The PDK used here is ASAP7 with modified .lib files: the timing, capacitance and power values were changed, while the .lef, .gds and wire RC files are unchanged. All results below are for the modified .lib, and differ from what the original PDK gives.

## config.mk

```make
export PLATFORM = asap7
export DESIGN_NAME = arbiter_rr_n_flat
export DESIGN_NICKNAME = d
export VERILOG_FILES = /design/src/rtl/arbiter_rr_n_if.sv /design/src/rtl/arbiter_rr_n.sv /design/src/flat_wrapper.sv
export SDC_FILE = /design/constraint.sdc
export NUM_CORES = 1
export LEC_CHECK = 0
export ABC_CLOCK_PERIOD_IN_PS = 540
export BC_NLDM_LIB_FILES = /design/modified/asap7sc7p5t_AO_RVT_FF_nldm_211120.lib /design/modified/asap7sc7p5t_INVBUF_RVT_FF_nldm_220122.lib /design/modified/asap7sc7p5t_OA_RVT_FF_nldm_211120.lib /design/modified/asap7sc7p5t_SIMPLE_RVT_FF_nldm_211120.lib /design/modified/asap7sc7p5t_SEQ_RVT_FF_nldm_220123.lib
export BUFFER_PORTS_ARGS = -buffer_cell BUFx2_ASAP7_75t_R
export CORE_MARGIN = 0.5
export CORE_UTILIZATION = 58
export CORNER = BC
export DETAILED_ROUTE_END_ITERATION = 8
export PLACE_DENSITY = 0.86
export SLEW_MARGIN = 20
export SYNTH_ARGS = -nofsm -noshare
export SYNTH_HDL_FRONTEND = slang
export SYNTH_SLANG_ARGS = --single-unit
```

## constraint.sdc

```tcl
# times in ps, capacitances in fF
create_clock -name clk -period 540 [get_ports clk]
set_input_delay 27 -clock clk [delete_from_list [all_inputs] [get_ports clk]]
set_output_delay 27 -clock clk [all_outputs]
set_load 5 [all_outputs]
```

## src/rtl/arbiter_rr_n_if.sv

```systemverilog
// Request/grant bundle between the request sources (master) and arbiter_rr_n (slave).
interface arbiter_rr_n_if #(
  parameter int unsigned NREQ = 4,
  parameter int unsigned IDW  = 2
);
  logic [NREQ-1:0] req;
  logic            rr_mode;
  logic            finish;
  logic [NREQ-1:0] gnt;
  logic [NREQ-1:0] sel;
  logic [IDW-1:0]  gnt_id;
  logic            busy;
  logic            timeout;

  modport master (
    output req, rr_mode, finish,
    input  gnt, sel, gnt_id, busy, timeout
  );

  modport slave (
    input  req, rr_mode, finish,
    output gnt, sel, gnt_id, busy, timeout
  );
endinterface

```

## src/rtl/arbiter_rr_n.sv

```systemverilog
// N-way fixed-priority / round-robin arbiter that holds a grant until finish.
// Optional grant watchdog is built only when ARB_TIMEOUT_EN is defined.
module arbiter_rr_n #(
  parameter int unsigned NREQ    = 4,
  parameter int unsigned IDW     = 2,
  parameter int unsigned TMO_CYC = 1024
) (
  input  logic          clk,
  input  logic          rst_n,
  arbiter_rr_n_if.slave bus
);

  if (NREQ < 2 || NREQ > 16 || IDW != $clog2(NREQ) || TMO_CYC < 2) begin : g_cfg_err
    $error("arbiter_rr_n: illegal parameter combination");
  end

  typedef enum logic {IDLE, GRANT} state_t;

  state_t          state, state_nx;
  logic [NREQ-1:0] gnt_q, sel_q, gnt_nx;
  logic [IDW-1:0]  id_q, id_nx, ptr_q, ptr_nx, win;
  logic            busy_q, busy_nx, tmo_q, tmo_nx;
  logic            any_req, tmo_hit;

  assign any_req = |bus.req;

  // Winner: first set request scanning upward from base (0 in fixed mode), wrapping at NREQ.
  always_comb begin : p_win
    int unsigned base;
    int unsigned j;
    logic        found;
    win   = '0;
    found = 1'b0;
    base  = bus.rr_mode ? int'(ptr_q) : 0;
    for (int unsigned i = 0; i < NREQ; i++) begin
      j = base + i;
      if (j >= NREQ) j = j - NREQ;
      if (!found && bus.req[j]) begin
        win   = IDW'(j);
        found = 1'b1;
      end
    end
  end

`ifdef ARB_TIMEOUT_EN
  localparam int unsigned TCW = $clog2(TMO_CYC);
  logic [TCW-1:0] tmo_cnt;

  // Cycles spent in GRANT; sits at zero in IDLE so every grant starts from zero.
  always_ff @(posedge clk or negedge rst_n) begin
    if (!rst_n)              tmo_cnt <= '0;
    else if (state == GRANT) tmo_cnt <= tmo_cnt + TCW'(1);
    else                     tmo_cnt <= '0;
  end

  assign tmo_hit = (state == GRANT) && !bus.finish && (tmo_cnt == TCW'(TMO_CYC - 1));
`else
  assign tmo_hit = 1'b0;
`endif

  // State and registered outputs.
  always_ff @(posedge clk or negedge rst_n) begin
    if (!rst_n) begin
      state  <= IDLE;
      gnt_q  <= '0;
      sel_q  <= '0;
      id_q   <= '0;
      ptr_q  <= '0;
      busy_q <= 1'b0;
      tmo_q  <= 1'b0;
    end else begin
      state  <= state_nx;
      gnt_q  <= gnt_nx;
      sel_q  <= gnt_nx;
      id_q   <= id_nx;
      ptr_q  <= ptr_nx;
      busy_q <= busy_nx;
      tmo_q  <= tmo_nx;
    end
  end

  always_comb begin : p_next_state
    state_nx = state;
    case (state)
      IDLE:    if (any_req) state_nx = GRANT;
      GRANT:   if (bus.finish || tmo_hit) state_nx = IDLE;
      default: state_nx = IDLE;
    endcase
  end

  // Next values of the output registers; finish wins over the watchdog.
  always_comb begin : p_outputs
    gnt_nx  = gnt_q;
    id_nx   = id_q;
    ptr_nx  = ptr_q;
    busy_nx = busy_q;
    tmo_nx  = 1'b0;
    case (state)
      IDLE: begin
        if (any_req) begin
          gnt_nx  = NREQ'(1) << win;
          id_nx   = win;
          busy_nx = 1'b1;
          ptr_nx  = (win == IDW'(NREQ - 1)) ? '0 : win + IDW'(1);
        end
      end
      GRANT: begin
        if (bus.finish) begin
          gnt_nx  = '0;
          busy_nx = 1'b0;
        end else if (tmo_hit) begin
          gnt_nx  = '0;
          busy_nx = 1'b0;
          tmo_nx  = 1'b1;
        end
      end
      default: begin
        gnt_nx  = '0;
        busy_nx = 1'b0;
      end
    endcase
  end

  assign bus.gnt    = gnt_q;
  assign bus.sel    = sel_q;
  assign bus.gnt_id = id_q;
  assign bus.busy   = busy_q;
`ifdef ARB_TIMEOUT_EN
  assign bus.timeout = tmo_q;
`else
  assign bus.timeout = 1'b0;
`endif

endmodule
```

## src/flat_wrapper.sv

```systemverilog
// flat-port wrapper written by rule: the top's interface ports become plain ports
module arbiter_rr_n_flat 
#(
  parameter int unsigned NREQ    = 4,
  parameter int unsigned IDW     = 2,
  parameter int unsigned TMO_CYC = 1024
)
  (clk, rst_n, bus_req, bus_rr_mode, bus_finish, bus_gnt, bus_sel, bus_gnt_id, bus_busy, bus_timeout);
  arbiter_rr_n_if #(.NREQ(NREQ), .IDW(IDW)) bus_i ();
  input  logic clk;
  input  logic rst_n;
  input wire logic [$bits(bus_i.req)-1:0] bus_req;
  input wire logic [$bits(bus_i.rr_mode)-1:0] bus_rr_mode;
  input wire logic [$bits(bus_i.finish)-1:0] bus_finish;
  output wire logic [$bits(bus_i.gnt)-1:0] bus_gnt;
  output wire logic [$bits(bus_i.sel)-1:0] bus_sel;
  output wire logic [$bits(bus_i.gnt_id)-1:0] bus_gnt_id;
  output wire logic [$bits(bus_i.busy)-1:0] bus_busy;
  output wire logic [$bits(bus_i.timeout)-1:0] bus_timeout;
  assign bus_i.req = bus_req;
  assign bus_i.rr_mode = bus_rr_mode;
  assign bus_i.finish = bus_finish;
  assign bus_gnt = bus_i.gnt;
  assign bus_sel = bus_i.sel;
  assign bus_gnt_id = bus_i.gnt_id;
  assign bus_busy = bus_i.busy;
  assign bus_timeout = bus_i.timeout;
  arbiter_rr_n #(.NREQ(NREQ), .IDW(IDW), .TMO_CYC(TMO_CYC)) u_core (.clk(clk), .rst_n(rst_n), .bus(bus_i));
endmodule
```

## asap7_excerpts/config.mk

```make
# Some lines of asap7/config.mk
# The design's config.mk overrides what is set with ?=.
export DONT_USE_CELLS          = *x1p*_ASAP7* *xp*_ASAP7*
export DONT_USE_CELLS          += SDF* ICG*
export PLACE_DENSITY ?= 0.60
export MIN_ROUTING_LAYER       ?= M2
export MIN_CLK_ROUTING_LAYER   ?= M4
export MAX_ROUTING_LAYER       ?= M7
```

## asap7_excerpts/tech.lef

```lef
# Some lines of asap7/lef/asap7_tech_1x_201209.lef
LAYER M1
  TYPE ROUTING ;
  DIRECTION VERTICAL ;
  PITCH 0.036 ;
  WIDTH 0.018 ;
END M1
LAYER M2
  TYPE ROUTING ;
  DIRECTION HORIZONTAL ;
  WIDTH 0.018 ;
  PITCH 0.045 0.036 ;
END M2
LAYER M3
  TYPE ROUTING ;
  DIRECTION VERTICAL ;
  PITCH 0.036 ;
  WIDTH 0.018 ;
END M3
LAYER M4
  TYPE ROUTING ;
  DIRECTION HORIZONTAL ;
  PITCH 0.048 ;
  WIDTH 0.024 ;
END M4
LAYER M5
  TYPE ROUTING ;
  DIRECTION VERTICAL ;
  PITCH 0.048 ;
  WIDTH 0.024 ;
END M5
LAYER M6
  TYPE ROUTING ;
  DIRECTION HORIZONTAL ;
  PITCH 0.064 ;
  WIDTH 0.032 ;
END M6
LAYER M7
  TYPE ROUTING ;
  DIRECTION VERTICAL ;
  PITCH 0.064 ;
  WIDTH 0.032 ;
  TYPE ROUTING ;
  DIRECTION VERTICAL ;
END M7
# Some lines of asap7/lef/asap7sc7p5t_28_R_1x_220121a.lef
SITE asap7sc7p5t
  CLASS CORE ;
  SIZE 0.054 BY 0.270 ;
END asap7sc7p5t
```

## asap7_excerpts/setRC.tcl

```tcl
# Some lines of asap7/setRC.tcl
# Resistance in kohm and capacitance in fF, per um of wire. Final timing uses extracted values instead.
set_layer_rc -layer M2 -resistance 4.62311E-02 -capacitance 1.84542E-01
set_layer_rc -layer M3 -resistance 3.63251E-02 -capacitance 1.53955E-01
set_layer_rc -layer M4 -resistance 2.03083E-02 -capacitance 1.89434E-01
set_layer_rc -layer M5 -resistance 1.93005E-02 -capacitance 1.71593E-01
set_layer_rc -layer M6 -resistance 1.18619E-02 -capacitance 1.76146E-01
set_layer_rc -layer M7 -resistance 1.25311E-02 -capacitance 1.47030E-01
set_wire_rc -signal -resistance 3.23151E-02 -capacitance 1.73323E-01
set_wire_rc -clock -resistance 5.13971E-02 -capacitance 1.44549E-01
```

## asap7_excerpts/modified/cells.lib

```liberty
/* modified .lib: these are not the original PDK's values */
/* An excerpt, not the whole library; the values are the modified ones that the flow read. Cells:
   for some kinds of gate, the type with the most total area after synthesis (run 1). It also covers
   part of the worst setup path after synthesis (run 1). Some of that path's arcs have their delay
   table, with only the index points near the path's slews and loads. Of an arc's conditions, only
   those that set its delay on the path are kept. Further tables are examples, with their first few
   index points only. Units and nominal conditions, the same in each file, are given once.
   Everything else is left out. */
/* /design/modified/asap7sc7p5t_AO_RVT_FF_nldm_211120.lib (modified) */
library (asap7sc7p5t_AO_RVT_FF_nldm_211120) {
  delay_model : table_lookup;
  capacitive_load_unit (1,ff);
  leakage_power_unit : "1pW";
  time_unit : "1ps";
  voltage_unit : "1V";
  input_threshold_pct_fall : 50;
  input_threshold_pct_rise : 50;
  nom_voltage : 0.77;
  output_threshold_pct_fall : 50;
  output_threshold_pct_rise : 50;
  slew_lower_threshold_pct_fall : 10;
  slew_lower_threshold_pct_rise : 10;
  slew_upper_threshold_pct_fall : 90;
  slew_upper_threshold_pct_rise : 90;
  lu_table_template (delay_template_7x7_x1) {
    variable_1 : input_net_transition;
    variable_2 : total_output_net_capacitance;
  }
  power_lut_template (power_template_7x7_x1) {
    variable_1 : input_transition_time;
    variable_2 : total_output_net_capacitance;
  }
  cell (AO21x2_ASAP7_75t_R) {
    area : 0.10206;
    pin (Y) {
      direction : output;
      function : "(A1 * A2) + (B)";
      max_capacitance : 92.16;
      timing () {
        related_pin : "A2";
        timing_sense : positive_unate;
        timing_type : combinational;
        cell_fall (delay_template_7x7_x1) {
          index_1 ("5, 10");
          index_2 ("2.88, 5.76");
          values ( \
            "13.2522, 16.0848", \
            "14.1683, 17.0117" \
          );
        }
      }
    }
    pin (A1) {
      direction : input;
      capacitance : 0.532886;
    }
    pin (A2) {
      direction : input;
      capacitance : 0.54658;
    }
    pin (B) {
      direction : input;
      capacitance : 0.546797;
    }
  }
  cell (AO221x1_ASAP7_75t_R) {
    area : 0.1458;
    leakage_power () {
      value : 126.544;
    }
    pin (Y) {
      direction : output;
      function : "(A1 * A2) + (B1 * B2) + (C)";
      max_capacitance : 46.08;
      internal_power () {
        related_pin : "C";
        when : "(!A1 * !A2 * !B1 * !B2)";
        rise_power (power_template_7x7_x1) {
          index_1 ("5, 10, 20");
          index_2 ("0.72, 1.44, 2.88");
          values ( \
            "0.227926, 0.237056, 0.2472", \
            "0.22124, 0.229943, 0.237925", \
            "0.214277, 0.218163, 0.226487" \
          );
        }
      }
    }
    pin (A1) {
      direction : input;
      capacitance : 0.450982;
    }
    pin (A2) {
      direction : input;
      capacitance : 0.421582;
    }
    pin (B1) {
      direction : input;
      capacitance : 0.490574;
    }
    pin (B2) {
      direction : input;
      capacitance : 0.462324;
    }
    pin (C) {
      direction : input;
      capacitance : 0.459594;
    }
  }
}
/* /design/modified/asap7sc7p5t_INVBUF_RVT_FF_nldm_220122.lib (modified) */
library (asap7sc7p5t_INVBUF_RVT_FF_nldm_211120) {
  lu_table_template (delay_template_7x7_x1) {
    variable_1 : input_net_transition;
    variable_2 : total_output_net_capacitance;
  }
  cell (BUFx2_ASAP7_75t_R) {
    area : 0.0729;
    leakage_power () {
      value : 193.962;
    }
    pin (Y) {
      direction : output;
      function : "A";
      max_capacitance : 92.16;
    }
    pin (A) {
      direction : input;
      capacitance : 0.530879;
    }
  }
  cell (BUFx6f_ASAP7_75t_R) {
    area : 0.1458;
    pin (Y) {
      direction : output;
      function : "A";
      max_capacitance : 184.32;
      timing () {
        related_pin : "A";
        timing_sense : positive_unate;
        timing_type : combinational;
        cell_rise (delay_template_7x7_x1) {
          index_1 ("5, 10, 20");
          index_2 ("2.88, 5.76, 11.52");
          values ( \
            "11.2914, 13.0071, 15.974", \
            "12.8828, 14.5898, 17.5309", \
            "15.4433, 17.1701, 20.1239" \
          );
        }
      }
    }
    pin (A) {
      direction : input;
      capacitance : 1.22651;
    }
  }
  cell (INVx1_ASAP7_75t_R) {
    area : 0.04374;
    leakage_power () {
      value : 50.5551;
    }
    pin (Y) {
      direction : output;
      function : "!A";
      max_capacitance : 46.08;
    }
    pin (A) {
      direction : input;
      capacitance : 0.540136;
    }
  }
  cell (INVx2_ASAP7_75t_R) {
    area : 0.05832;
    pin (Y) {
      direction : output;
      function : "!A";
      max_capacitance : 92.16;
      timing () {
        related_pin : "A";
        timing_sense : negative_unate;
        timing_type : combinational;
        cell_rise (delay_template_7x7_x1) {
          index_1 ("5, 10, 20");
          index_2 ("1.44, 2.88");
          values ( \
            "4.49987, 6.28831", \
            "5.77525, 7.84693", \
            "7.59823, 10.3619" \
          );
        }
      }
    }
    pin (A) {
      direction : input;
      capacitance : 1.04316;
    }
  }
}
/* /design/modified/asap7sc7p5t_OA_RVT_FF_nldm_211120.lib (modified) */
library (asap7sc7p5t_OA_RVT_FF_nldm_211120) {
  lu_table_template (delay_template_7x7_x1) {
    variable_1 : input_net_transition;
    variable_2 : total_output_net_capacitance;
  }
  power_lut_template (power_template_7x7_x1) {
    variable_1 : input_transition_time;
    variable_2 : total_output_net_capacitance;
  }
  cell (OA211x2_ASAP7_75t_R) {
    area : 0.11664;
    pin (Y) {
      direction : output;
      function : "(A1 * B * C) + (A2 * B * C)";
      max_capacitance : 92.16;
      timing () {
        related_pin : "B";
        timing_sense : positive_unate;
        timing_type : combinational;
        when : "(A1 * A2 * C)";
        cell_fall (delay_template_7x7_x1) {
          index_1 ("10, 20");
          index_2 ("1.44, 2.88");
          values ( \
            "30.1415, 33.3334", \
            "33.6132, 36.8097" \
          );
        }
      }
    }
    pin (A1) {
      direction : input;
      capacitance : 0.546578;
    }
    pin (A2) {
      direction : input;
      capacitance : 0.576123;
    }
    pin (B) {
      direction : input;
      capacitance : 0.441387;
    }
    pin (C) {
      direction : input;
      capacitance : 0.451734;
    }
  }
  cell (OA21x2_ASAP7_75t_R) {
    area : 0.10206;
    leakage_power () {
      value : 216.659;
    }
    pin (Y) {
      direction : output;
      function : "(A1 * B) + (A2 * B)";
      max_capacitance : 92.16;
      internal_power () {
        related_pin : "B";
        when : "(!A1 * A2)";
        rise_power (power_template_7x7_x1) {
          index_1 ("5, 10, 20");
          index_2 ("1.44, 2.88, 5.76");
          values ( \
            "0.411246, 0.430278, 0.451485", \
            "0.400071, 0.41784, 0.440175", \
            "0.391063, 0.403778, 0.411611" \
          );
        }
      }
    }
    pin (A1) {
      direction : input;
      capacitance : 0.624541;
    }
    pin (A2) {
      direction : input;
      capacitance : 0.654975;
    }
    pin (B) {
      direction : input;
      capacitance : 0.642684;
    }
  }
}
/* /design/modified/asap7sc7p5t_SIMPLE_RVT_FF_nldm_211120.lib (modified) */
library (asap7sc7p5t_SIMPLE_RVT_FF_nldm_250407) {
  lu_table_template (delay_template_7x7) {
    variable_1 : input_net_transition;
    variable_2 : total_output_net_capacitance;
  }
  cell (AND2x2_ASAP7_75t_R) {
    area : 0.08748;
    cell_leakage_power : 124.29;
    leakage_power () {
      value : 124.29;
    }
    pin (Y) {
      direction : output;
      function : "(A * B)";
      max_capacitance : 92.16;
      timing () {
        related_pin : "A";
        timing_sense : positive_unate;
        timing_type : combinational;
        cell_rise (delay_template_7x7) {
          index_1 ("5, 10");
          index_2 ("1.44, 2.88");
          values ( \
            "10.9948, 12.8775", \
            "11.7287, 13.6096" \
          );
        }
      }
    }
    pin (A) {
      direction : input;
      capacitance : 0.62208;
    }
    pin (B) {
      direction : input;
      capacitance : 0.634712;
    }
  }
  cell (NAND2x1_ASAP7_75t_R) {
    area : 0.08748;
    cell_leakage_power : 87.6274;
    leakage_power () {
      value : 87.6274;
    }
    pin (Y) {
      direction : output;
      function : "(!A) + (!B)";
      max_capacitance : 46.08;
      timing () {
        related_pin : "A";
        timing_sense : negative_unate;
        timing_type : combinational;
        cell_rise (delay_template_7x7) {
          index_1 ("5, 10, 20");
          index_2 ("0.72, 1.44, 2.88");
          values ( \
            "8.99573, 11.3184, 15.8332", \
            "10.897, 13.2335, 17.7791", \
            "14.2614, 17.0414, 21.7662" \
          );
        }
      }
    }
    pin (A) {
      direction : input;
      capacitance : 1.18688;
    }
    pin (B) {
      direction : input;
      capacitance : 1.1886;
    }
  }
  cell (NOR2x1_ASAP7_75t_R) {
    area : 0.08748;
    cell_leakage_power : 70.6443;
    leakage_power () {
      value : 70.6443;
    }
    pin (Y) {
      direction : output;
      function : "(!A * !B)";
      max_capacitance : 46.08;
      timing () {
        related_pin : "A";
        timing_sense : negative_unate;
        timing_type : combinational;
        cell_rise (delay_template_7x7) {
          index_1 ("5, 10, 20");
          index_2 ("0.72, 1.44");
          values ( \
            "8.78647, 11.2328", \
            "10.3647, 12.8891", \
            "12.398, 15.4077" \
          );
        }
      }
    }
    pin (A) {
      direction : input;
      capacitance : 0.871552;
    }
    pin (B) {
      direction : input;
      capacitance : 0.883352;
    }
  }
  cell (OR3x1_ASAP7_75t_R) {
    area : 0.08748;
    cell_leakage_power : 149.254;
    leakage_power () {
      value : 149.254;
    }
    pin (Y) {
      direction : output;
      function : "(A) + (B) + (C)";
      max_capacitance : 46.08;
    }
    pin (A) {
      direction : input;
      capacitance : 0.712528;
    }
    pin (B) {
      direction : input;
      capacitance : 0.668374;
    }
    pin (C) {
      direction : input;
      capacitance : 0.704432;
    }
  }
  cell (OR4x1_ASAP7_75t_R) {
    area : 0.10206;
    pin (Y) {
      direction : output;
      function : "(A) + (B) + (C) + (D)";
      max_capacitance : 46.08;
      timing () {
        related_pin : "D";
        timing_sense : positive_unate;
        timing_type : combinational;
        cell_fall (delay_template_7x7) {
          index_1 ("5, 10, 20, 40");
          index_2 ("0.72, 1.44, 2.88, 5.76");
          values ( \
            "31.0824, 34.5932, 40.3358, 50.0026", \
            "32.0523, 35.5606, 41.297, 50.9629", \
            "33.8899, 37.4078, 43.144, 52.7923", \
            "36.7893, 40.3819, 46.2008, 55.9315" \
          );
        }
      }
    }
    pin (A) {
      direction : input;
      capacitance : 0.716054;
    }
    pin (B) {
      direction : input;
      capacitance : 0.668873;
    }
    pin (C) {
      direction : input;
      capacitance : 0.667444;
    }
    pin (D) {
      direction : input;
      capacitance : 0.687183;
    }
  }
  cell (TIEHIx1_ASAP7_75t_R) {
    area : 0.04374;
    cell_leakage_power : 1.30592;
    leakage_power () {
      value : 1.30592;
    }
    pin (H) {
      direction : output;
      function : "1";
    }
  }
  cell (XOR2x1_ASAP7_75t_R) {
    area : 0.17496;
    cell_leakage_power : 249.576;
    leakage_power () {
      value : 249.576;
    }
    pin (Y) {
      direction : output;
      function : "(A * !B) + (!A * B)";
      max_capacitance : 46.08;
      timing () {
        related_pin : "A";
        timing_sense : non_unate;
        timing_type : combinational;
        cell_rise (delay_template_7x7) {
          index_1 ("5, 10, 20");
          index_2 ("0.72, 1.44");
          values ( \
            "8.95878, 11.1331", \
            "10.2066, 12.3909", \
            "12.1356, 14.6602" \
          );
        }
      }
    }
    pin (A) {
      direction : input;
      capacitance : 1.8705;
    }
    pin (B) {
      direction : input;
      capacitance : 1.86661;
    }
  }
}
/* /design/modified/asap7sc7p5t_SEQ_RVT_FF_nldm_220123.lib (modified) */
library (asap7sc7p5t_SEQ_RVT_FF_nldm_220123) {
  lu_table_template (delay_template_7x7) {
    variable_1 : input_net_transition;
    variable_2 : total_output_net_capacitance;
  }
  power_lut_template (passive_power_template_7x1) {
    variable_1 : input_transition_time;
  }
  cell (DFFASRHQNx1_ASAP7_75t_R) {
    area : 0.37908;
    leakage_power () {
      value : 419.476;
    }
    pin (QN) {
      direction : output;
      function : "IQN";
      max_capacitance : 46.08;
      timing () {
        related_pin : "CLK";
        timing_sense : non_unate;
        timing_type : rising_edge;
        cell_fall (delay_template_7x7) {
          index_1 ("5, 10");
          index_2 ("0.72, 1.44");
          values ( \
            "35.792, 39.6319", \
            "37.2935, 41.1383" \
          );
        }
      }
    }
    pin (CLK) {
      direction : input;
      capacitance : 0.518247;
      internal_power () {
        when : "(!D * !RESETN * !SETN * !QN)";
        rise_power (passive_power_template_7x1) {
          index_1 ("5, 10");
          values ( \
            "0.42816, 0.421965" \
          );
        }
      }
    }
    pin (D) {
      direction : input;
      capacitance : 0.642132;
    }
    pin (RESETN) {
      direction : input;
      capacitance : 0.826996;
    }
    pin (SETN) {
      direction : input;
      capacitance : 1.19939;
    }
    ff (IQN,IQNN) {
      clear : "!SETN";
      clocked_on : "CLK";
      next_state : "!D";
      preset : "!RESETN";
    }
  }
}
```

The following results are with the modified .lib, not the original.
; ---- Cells and area after synthesis (run 1), for the excerpt's cell types
[synth_cells_by_type]
columns = cell, count, total_area_um2
row1 = DFFASRHQNx1, 10, 3.791
row2 = OA21x2, 7, 0.714
row3 = AO221x1, 4, 0.583
row4 = BUFx2, 7, 0.510
row5 = AND2x2, 5, 0.437
row6 = BUFx6f, 3, 0.437
row7 = INVx1, 10, 0.437
row8 = NAND2x1, 5, 0.437
row9 = NOR2x1, 5, 0.437
row10 = OR3x1, 3, 0.262
row11 = OA211x2, 2, 0.233
row12 = OR4x1, 2, 0.204
row13 = XOR2x1, 1, 0.175
row14 = INVx2, 2, 0.117
row15 = AO21x2, 1, 0.102
row16 = TIEHIx1, 1, 0.044
row17 = types not in the excerpt (16), 31, 3.558
row18 = total, 99, 12.480

; ---- Cell delays on the worst setup path before layout (run 1)
; No wires, ideal clock.
[synth_path_start]
path_type = register to register
launch_clk_at_ps = 0.0
[synth_path_arcs]
columns = cell, pins, edge_in_out, input_slew_ps, load_fF, arc_delay_ps, out_arrival_ps
row1 = DFFASRHQNx1, CLK->QN, rise->fall, 0.0, 1.22, 37.0, 37.0
row2 = BUFx6f, A->Y, fall->fall, 17.3, 8.40, 18.7, 55.6
row3 = OR4x1, D->Y, fall->fall, 10.9, 1.58, 36.3, 91.9
row4 = OA211x2, B->Y, fall->fall, 17.7, 0.70, 31.2, 123.1
row5 = OR3x1, C->Y, fall->fall, 10.4, 0.55, 24.5, 147.6
row6 = AO21x2, A2->Y, fall->fall, 9.4, 4.61, 15.8, 163.4
row7 = INVx2, A->Y, fall->rise, 10.9, 1.57, 6.1, 169.5
row8 = AO32x1, B2->Y, rise->rise, 7.1, 1.23, 13.1, 182.6
row9 = BUFx6f, A->Y, rise->rise, 8.9, 0.64, 11.2, 193.8
[synth_path_end]
t_arrival_ps = 193.8
required_time_ps = 525.8
setup_slack_ps = 332.0

The following results are with the modified .lib, not the original.
==> results of run 1 <==
[per-stage QoR]
stage / cell area, um^2 / hold WS (ps) / std cells / setup WS, ps / power (W)
after floorplan: 12.9 / 10.4 / 108 / 332 / 0.000212
after global placement: 14.0 / 32.3 / 148 / 318 / 0.000212
after detailed placement: 14.0 / 32.2 / 148 / 317 / 0.000213
after CTS: 14.3 / 2.39 / 152 / 314 / 0.000233
after global routing: 14.3 / 1.54 / 152 / 307 / 0.000240
final: 14.3 / 2.67 / 152 / 313 / 0.000233
[routing by layer]
metal	routed length (um)	part of all wire, %
M7	0	0
M6	0	0
M5	6	3.0
M4	18	8.9
M3	102	50
M2	75	37
[kinds of logic after synthesis]
group / share of synthesized area, %
other cells: 0.701
buf+inv: 13.7
compound gates: 29.4
flops: 30.4
xor+xnor: 1.40
simple gates: 24.4
[where the power goes]
part           switching, W  internal, W  total [W]
clock            0.00000870    0.0000116  0.0000203
combinational     0.0000675    0.0000828   0.000150
sequential        0.0000121    0.0000507  0.0000628
[how the worst max path moves through the flow]
stage | slack, ps | from | cells past startpoint | to
5_1_grt | 307 | u_core.ptr_q[0]$_DFFE_PN0P_ | 7 | u_core.ptr_q[1]$_DFFE_PN0P_
6_report | 313 | u_core.ptr_q[0]$_DFFE_PN0P_ | 7 | u_core.ptr_q[1]$_DFFE_PN0P_
3_5_place_dp | 317 | u_core.ptr_q[0]$_DFFE_PN0P_ | 7 | u_core.ptr_q[1]$_DFFE_PN0P_
4_1_cts | 314 | u_core.ptr_q[0]$_DFFE_PN0P_ | 7 | u_core.ptr_q[1]$_DFFE_PN0P_
3_3_place_gp | 318 | u_core.ptr_q[0]$_DFFE_PN0P_ | 7 | u_core.ptr_q[1]$_DFFE_PN0P_
2_1_floorplan | 332 | u_core.ptr_q[0]$_DFFE_PN0P_ | 8 | u_core.bus.gnt[0]$_DFFE_PN0P_
[flip-flops by register name (all words and copies together) (netlist names)]
| register | cells |
|---|---|
| u_core.bus.busy | 1 |
| u_core.bus.gnt | 4 |
| u_core.bus.gnt_id | 2 |
| u_core.ptr_q | 2 |
| u_core.state | 1 |
[area by class of cell]
class	count	area [um^2]
tap	34	0.991
inverter	12	0.554
tie	11	0.481
timing repair buffer	19	1.39
fill	115	6.75
multi-input combinational	63	6.90
clock buffer	3	0.219
sequential	10	3.79
[synth_stat cells (2+ instances only)]
| cell type | instances | area share (%) |
|---|---|---|
| OR3x1 | 3 | 2.1 |
| AO221x1 | 4 | 4.7 |
| OA21x2 | 7 | 5.7 |
| DFFASRHQNx1 | 10 | 30 |
| AND3x1 | 4 | 2.8 |
| AO21x1 | 5 | 3.5 |
| INVx1 | 10 | 3.5 |
| BUFx2 | 7 | 4.1 |
| INVx2 | 2 | 0.93 |
| NAND2x1 | 5 | 3.5 |
| AOI21x1 | 4 | 3.7 |
| BUFx6f | 3 | 3.5 |
| AO32x1 | 2 | 1.9 |
| OR4x1 | 2 | 1.6 |
| OA211x2 | 2 | 1.9 |
| NOR3x1 | 2 | 2.6 |
| AND5x1 | 3 | 2.8 |
| OAI22x1 | 2 | 2.3 |
| NOR2x1 | 5 | 3.5 |
| AND2x2 | 5 | 3.5 |
==> run_results.csv, run 1 <==
group,metric,value,unit
outcome,status,"completed",
logic_synthesis,syn_area_per_cell,0.126,um^2
logic_synthesis,ys_ff_latch,10,
hold_path,hold_end,"u_core.bus.busy$_DFFE_PN0P_",
placement,portBuffers,18,
worst_setup_path,critical_path.top_delay_family,"flip-flops",
drt,drc_errors,0,
worst_setup_path,critPathMaxStageDelay,66,ps
worst_setup_path,rr_worst_depth,7,
grt,grt_pass1_wl,351,um
finish,diodes,0,
worst_setup_path,slowest_stage,"DFFASRHQNx1",
logic_synthesis,ys.flop_type,"DFFASRHQNx1",
worst_setup_path,worstSetupEndpointType,"flip-flop",
floorplan,rows,17,
floorplan,die_x,5.64,um
drt,first_pass_iters,4,
cts,clkTransAtPathRegs,13,ps
worst_setup_path,r2r_slack,313,ps
grt,grt_usage,9.11,%
sta,rsz0062_at_grt,"false",
placement,place_congestion,0.531,
worst_setup_path,crit_chain,"XOR2x1 -> AND2x2 -> OA21x2 -> OR4x1 -> AO221x1 -> NOR2x1 -> AO221x1",
sta,tightest_slew,66.3,ps
worst_setup_path,required,556,ps
worst_setup_path,crit_path_max_fanout,10,
grt,use_m2,21.2,%
finish,nets,128,
finish,post-route-util,68.0,%
finish,final_common_cell,"BUFx2",
cts,numCtsBuffers,3,
logic_synthesis,synth_cells,99,
floorplan,start_util,59.2,%
worst_setup_path,critPathKind,"flip-flop to flip-flop",
drt,vias,941,
cts,cts_resized,0,
worst_setup_path,critPathLaunchType,"flip-flop",
placement,dpl.hpwl,166,um
hold_path,min_from,"bus_finish",
floorplan,pin_count,20,
sta,fin_skew,1.32,ps
drt,ant_nets,0,
sta,fmax,4410,MHz
finish,final_cell_mix,"22 x BUFx2, 10 x INVx1, 10 x DFFASRHQNx1, 10 x TIEHIx1, 7 x OA21x2",
sta,hold_viol,0,
drt,viasPerCell,6.19,
drt,drt_iter0_markers,25,
grt,top_usage_layer,"M2",
worst_setup_path,reg2reg_to,"u_core.ptr_q[1]$_DFFE_PN0P_",
hold_path,hp-class,"input pin to flip-flop",
cts,tritoncts,"built",
worst_setup_path,arrival,243,ps
finish,area_delta_synth_final,14.7,%
cts,root_buffer,"BUFx2",
grt,grt_max_degree,12,
cts,cts_max_level,1,
cts,hold_buffers,1,
sta,slew-limit-headroom,79.3,%
sta,drv_slew,0,
logic_synthesis,yosysWarnings,1,
cts,cts_setup_buffers,0,
cts,cts_buffer_depth,2,
logic_synthesis,synth_cell_types,32,
hold_path,min_path_cells,2,
power,power.density,16300,nW/um^2
run,maxCapViolations,0,
drt,wl_per_cell,1.33,um
grt,m4_usage,3.78,%
drt,wirelength,202,um
grt,grt_use_m3,17.9,%
sta,timing.final.crit_period,227,ps
sta,period_share,42.0,%
cts,clk_latency,28,ps
grt,grt_pass1_vias,871,
grt,overflow,0,
floorplan,die_h,5.64,um
sta,setup_tns,0,ps
finish,layout-drive-gt1-share,35.6,%
worst_setup_path,path_buf_inv,0,
logic_synthesis,async_reset_ff_share,100,%
logic_synthesis,syn-cell-area,12.5,um^2
power,ir_drop,4.23,mV
power,power.leakage,12.1,nW
worst_setup_path,cpMostUsedCell,"AO221x1",
sta,final-setup-viol-count,0,
logic_synthesis,seq_area_frac_synth,30.4,%
floorplan,design.core.area,21.1,um^2
worst_setup_path,crit-reg2reg-launch,"u_core.ptr_q[0]$_DFFE_PN0P_",
cts,cts.sinks,10,
floorplan,dieArea,31.8,um^2
Power figures use the tool's default switching activity.
==> run 2: changes to the inputs <==
- ABC_CLOCK_PERIOD_IN_PS: 540 -> 200
- CORE_UTILIZATION: 58 -> 49
- PLACE_DENSITY: 0.86 -> 0.77
- clock period: 540 -> 200 ps (I/O delays scaled with it)
The following results are with the modified .lib, not the original.
==> run 2 against run 1 <==
The run now ends with setup timing unresolved. Sequential power rose by 140%. Final cell count increased by 9.9%. Die area rose by 15%. Via count up 9.4%. Critical path type unchanged. Largest power group unchanged. Highest routed layer unchanged.
==> run_results.csv, run 2 (synthesized netlist as in run 1, its figures left out) <==
group,metric,value,unit
outcome,status,"finished with violations",
outcome,violations,"setup timing",
sta,period_share,103,%
worst_setup_path,required,218,ps
placement,place_congestion,0.499,
drt,drc_errors,0,
finish,nets,140,
drt,wirelength,224,um
power,power.density,45000,nW/um^2
worst_setup_path,worstSetupEndpointType,"flip-flop",
grt,grt_usage,8.27,%
sta,final-setup-viol-count,4,
cts,clkTransAtPathRegs,15,ps
sta,tightest_slew,40.6,ps
grt,grt_use_m3,16.6,%
drt,m2Wirelength,76,um
drt,wl_m3,114,um
drt,viasPerCell,6.16,
placement,portBuffers,18,
floorplan,start_util,51.7,%
finish,diodes,0,
worst_setup_path,critPathKind,"flip-flop to flip-flop",
sta,rsz0062_at_grt,"true",
drt,ant_nets,0,
worst_setup_path,arrival,224,ps
grt,grt_pass1_wl,389,um
floorplan,pin_count,20,
finish,area_delta_synth_final,25.1,%
worst_setup_path,crit_path_max_fanout,9,
cts,cts_buffer_depth,2,
cts,cts.sinks,10,
cts,root_buffer,"BUFx2",
drt,first_pass_iters,2,
cts,cts_max_level,1,
sta,timing.final.crit_period,206,ps
sta,fmax,4860,MHz
cts,cts_setup_buffers,0,
sta,setup_tns,-9.46,ps
sta,hold_viol,0,
grt,m4_usage,2.40,%
floorplan,dieArea,36.6,um^2
grt,grt_max_degree,11,
cts,tritoncts,"built",
drt,vias,1029,
power,ir_drop,12.4,mV
hold_path,hp-class,"input pin to async pin",
grt,grt_pass1_vias,949,
floorplan,rows,18,
grt,overflow,0,
finish,post-route-util,64.7,%
cts,numCtsBuffers,3,
floorplan,design.core.area,24.1,um^2
grt,top_usage_layer,"M2",
sta,fin_skew,2.13,ps
grt,use_m2,19.7,%
worst_setup_path,critPathLaunchType,"flip-flop",
drt,drt_iter0_markers,27,
finish,final_common_cell,"BUFx2",
power,power.leakage,14.5,nW
placement,dpl.hpwl,176,um
sta,timing.final.ws_setup,-5.94,ps
finish,layout-drive-gt1-share,42.7,%
floorplan,die_x,6.05,um
sta,drv_slew,0,
floorplan,die_h,6.05,um
cts,clk_latency,30,ps
finish,final_cell_mix,"25 x BUFx2, 10 x INVx1, 10 x DFFASRHQNx1, 10 x TIEHIx1, 8 x BUFx3",
sta,slew-limit-headroom,87.3,%
run,maxCapViolations,0,
finish,largest_register_ffs,4,
drt,wl_m4,25,um
drt,wl_per_cell,1.34,um
run 2: critical path, cell delays in order (launching register included):
cell and delay, ps:
DFFASRHQNx1 42, BUFx6f 18, XOR2x1 25, AND2x2 16, OA21x2 15, OR4x1 32
AO221x2 22, NOR2x1 10, AO221x1 11
run 2: final timing paths:
kind                                                  startpoint                                to  cells after the start  slack, ps
worst max-delay path                 u_core.ptr_q[0]$_DFFE_PN0P_       u_core.ptr_q[1]$_DFFE_PN0P_                      8         -6
worst min-delay path                                       rst_n  u_core.bus.gnt_id[0]$_DFFE_PN0P_                      3          2
worst max register to register       u_core.ptr_q[0]$_DFFE_PN0P_       u_core.ptr_q[1]$_DFFE_PN0P_                      8         -6
worst min register to register  u_core.bus.gnt_id[0]$_DFFE_PN0P_  u_core.bus.gnt_id[0]$_DFFE_PN0P_                      1         36
max in group asynchronous                                  rst_n  u_core.bus.gnt_id[1]$_DFFE_PN0P_                      3        186
min in group clk                                      bus_finish       u_core.bus.busy$_DFFE_PN0P_                      4          7
run 2: layout make-up:
cell class	instances	area, um^2
clock buffers	3	0.219
flip-flops and latches	10	3.79
multi-input cells	63	7.01
clock inverters	1	0.0583
well taps	36	1.05
fillers	132	8.53
inverters	12	0.554
tie cells	11	0.481
repair buffers	31	2.45
run 2: metal layers:
metal	vias up	share of wire, %
M7	-	0
M2	542	34
M4	13	11
M3	80	51
M6	0	0
M1	394	-
M5	0	3.1
run 2: power breakdown:
part / switching [W] / internal, W
combinational: 0.000209 / 0.000281
sequential: 0.0000162 / 0.000137
clock: 0.0000263 / 0.0000333
total: 0.000251 / 0.000451
run 2: timing repair:
action                     CTS  global route
hold endpoints to repair    11             0
pin swaps                    1             1
hold buffers                 4             0
resized for setup            2             0
setup endpoints to repair    4             8
cloned                       0             0
run 2: stage by stage:
| step | hold WS [ps] | power [W] | area (um^2) | instances | setup slack (ps) |
|---|---|---|---|---|---|
| floorplan | -6.57 | 0.000573 | 12.9 | 108 | -6.09 |
| global placement | 15.3 | 0.000633 | 14.9 | 159 | -3.88 |
| detailed placement | 15.2 | 0.000635 | 14.9 | 159 | -5.58 |
| CTS | 2.13 | 0.000702 | 15.6 | 167 | -3.53 |
| global route | 2.78 | 0.000720 | 15.6 | 167 | -9.61 |
| finish | 1.97 | 0.000703 | 15.6 | 167 | -5.94 |
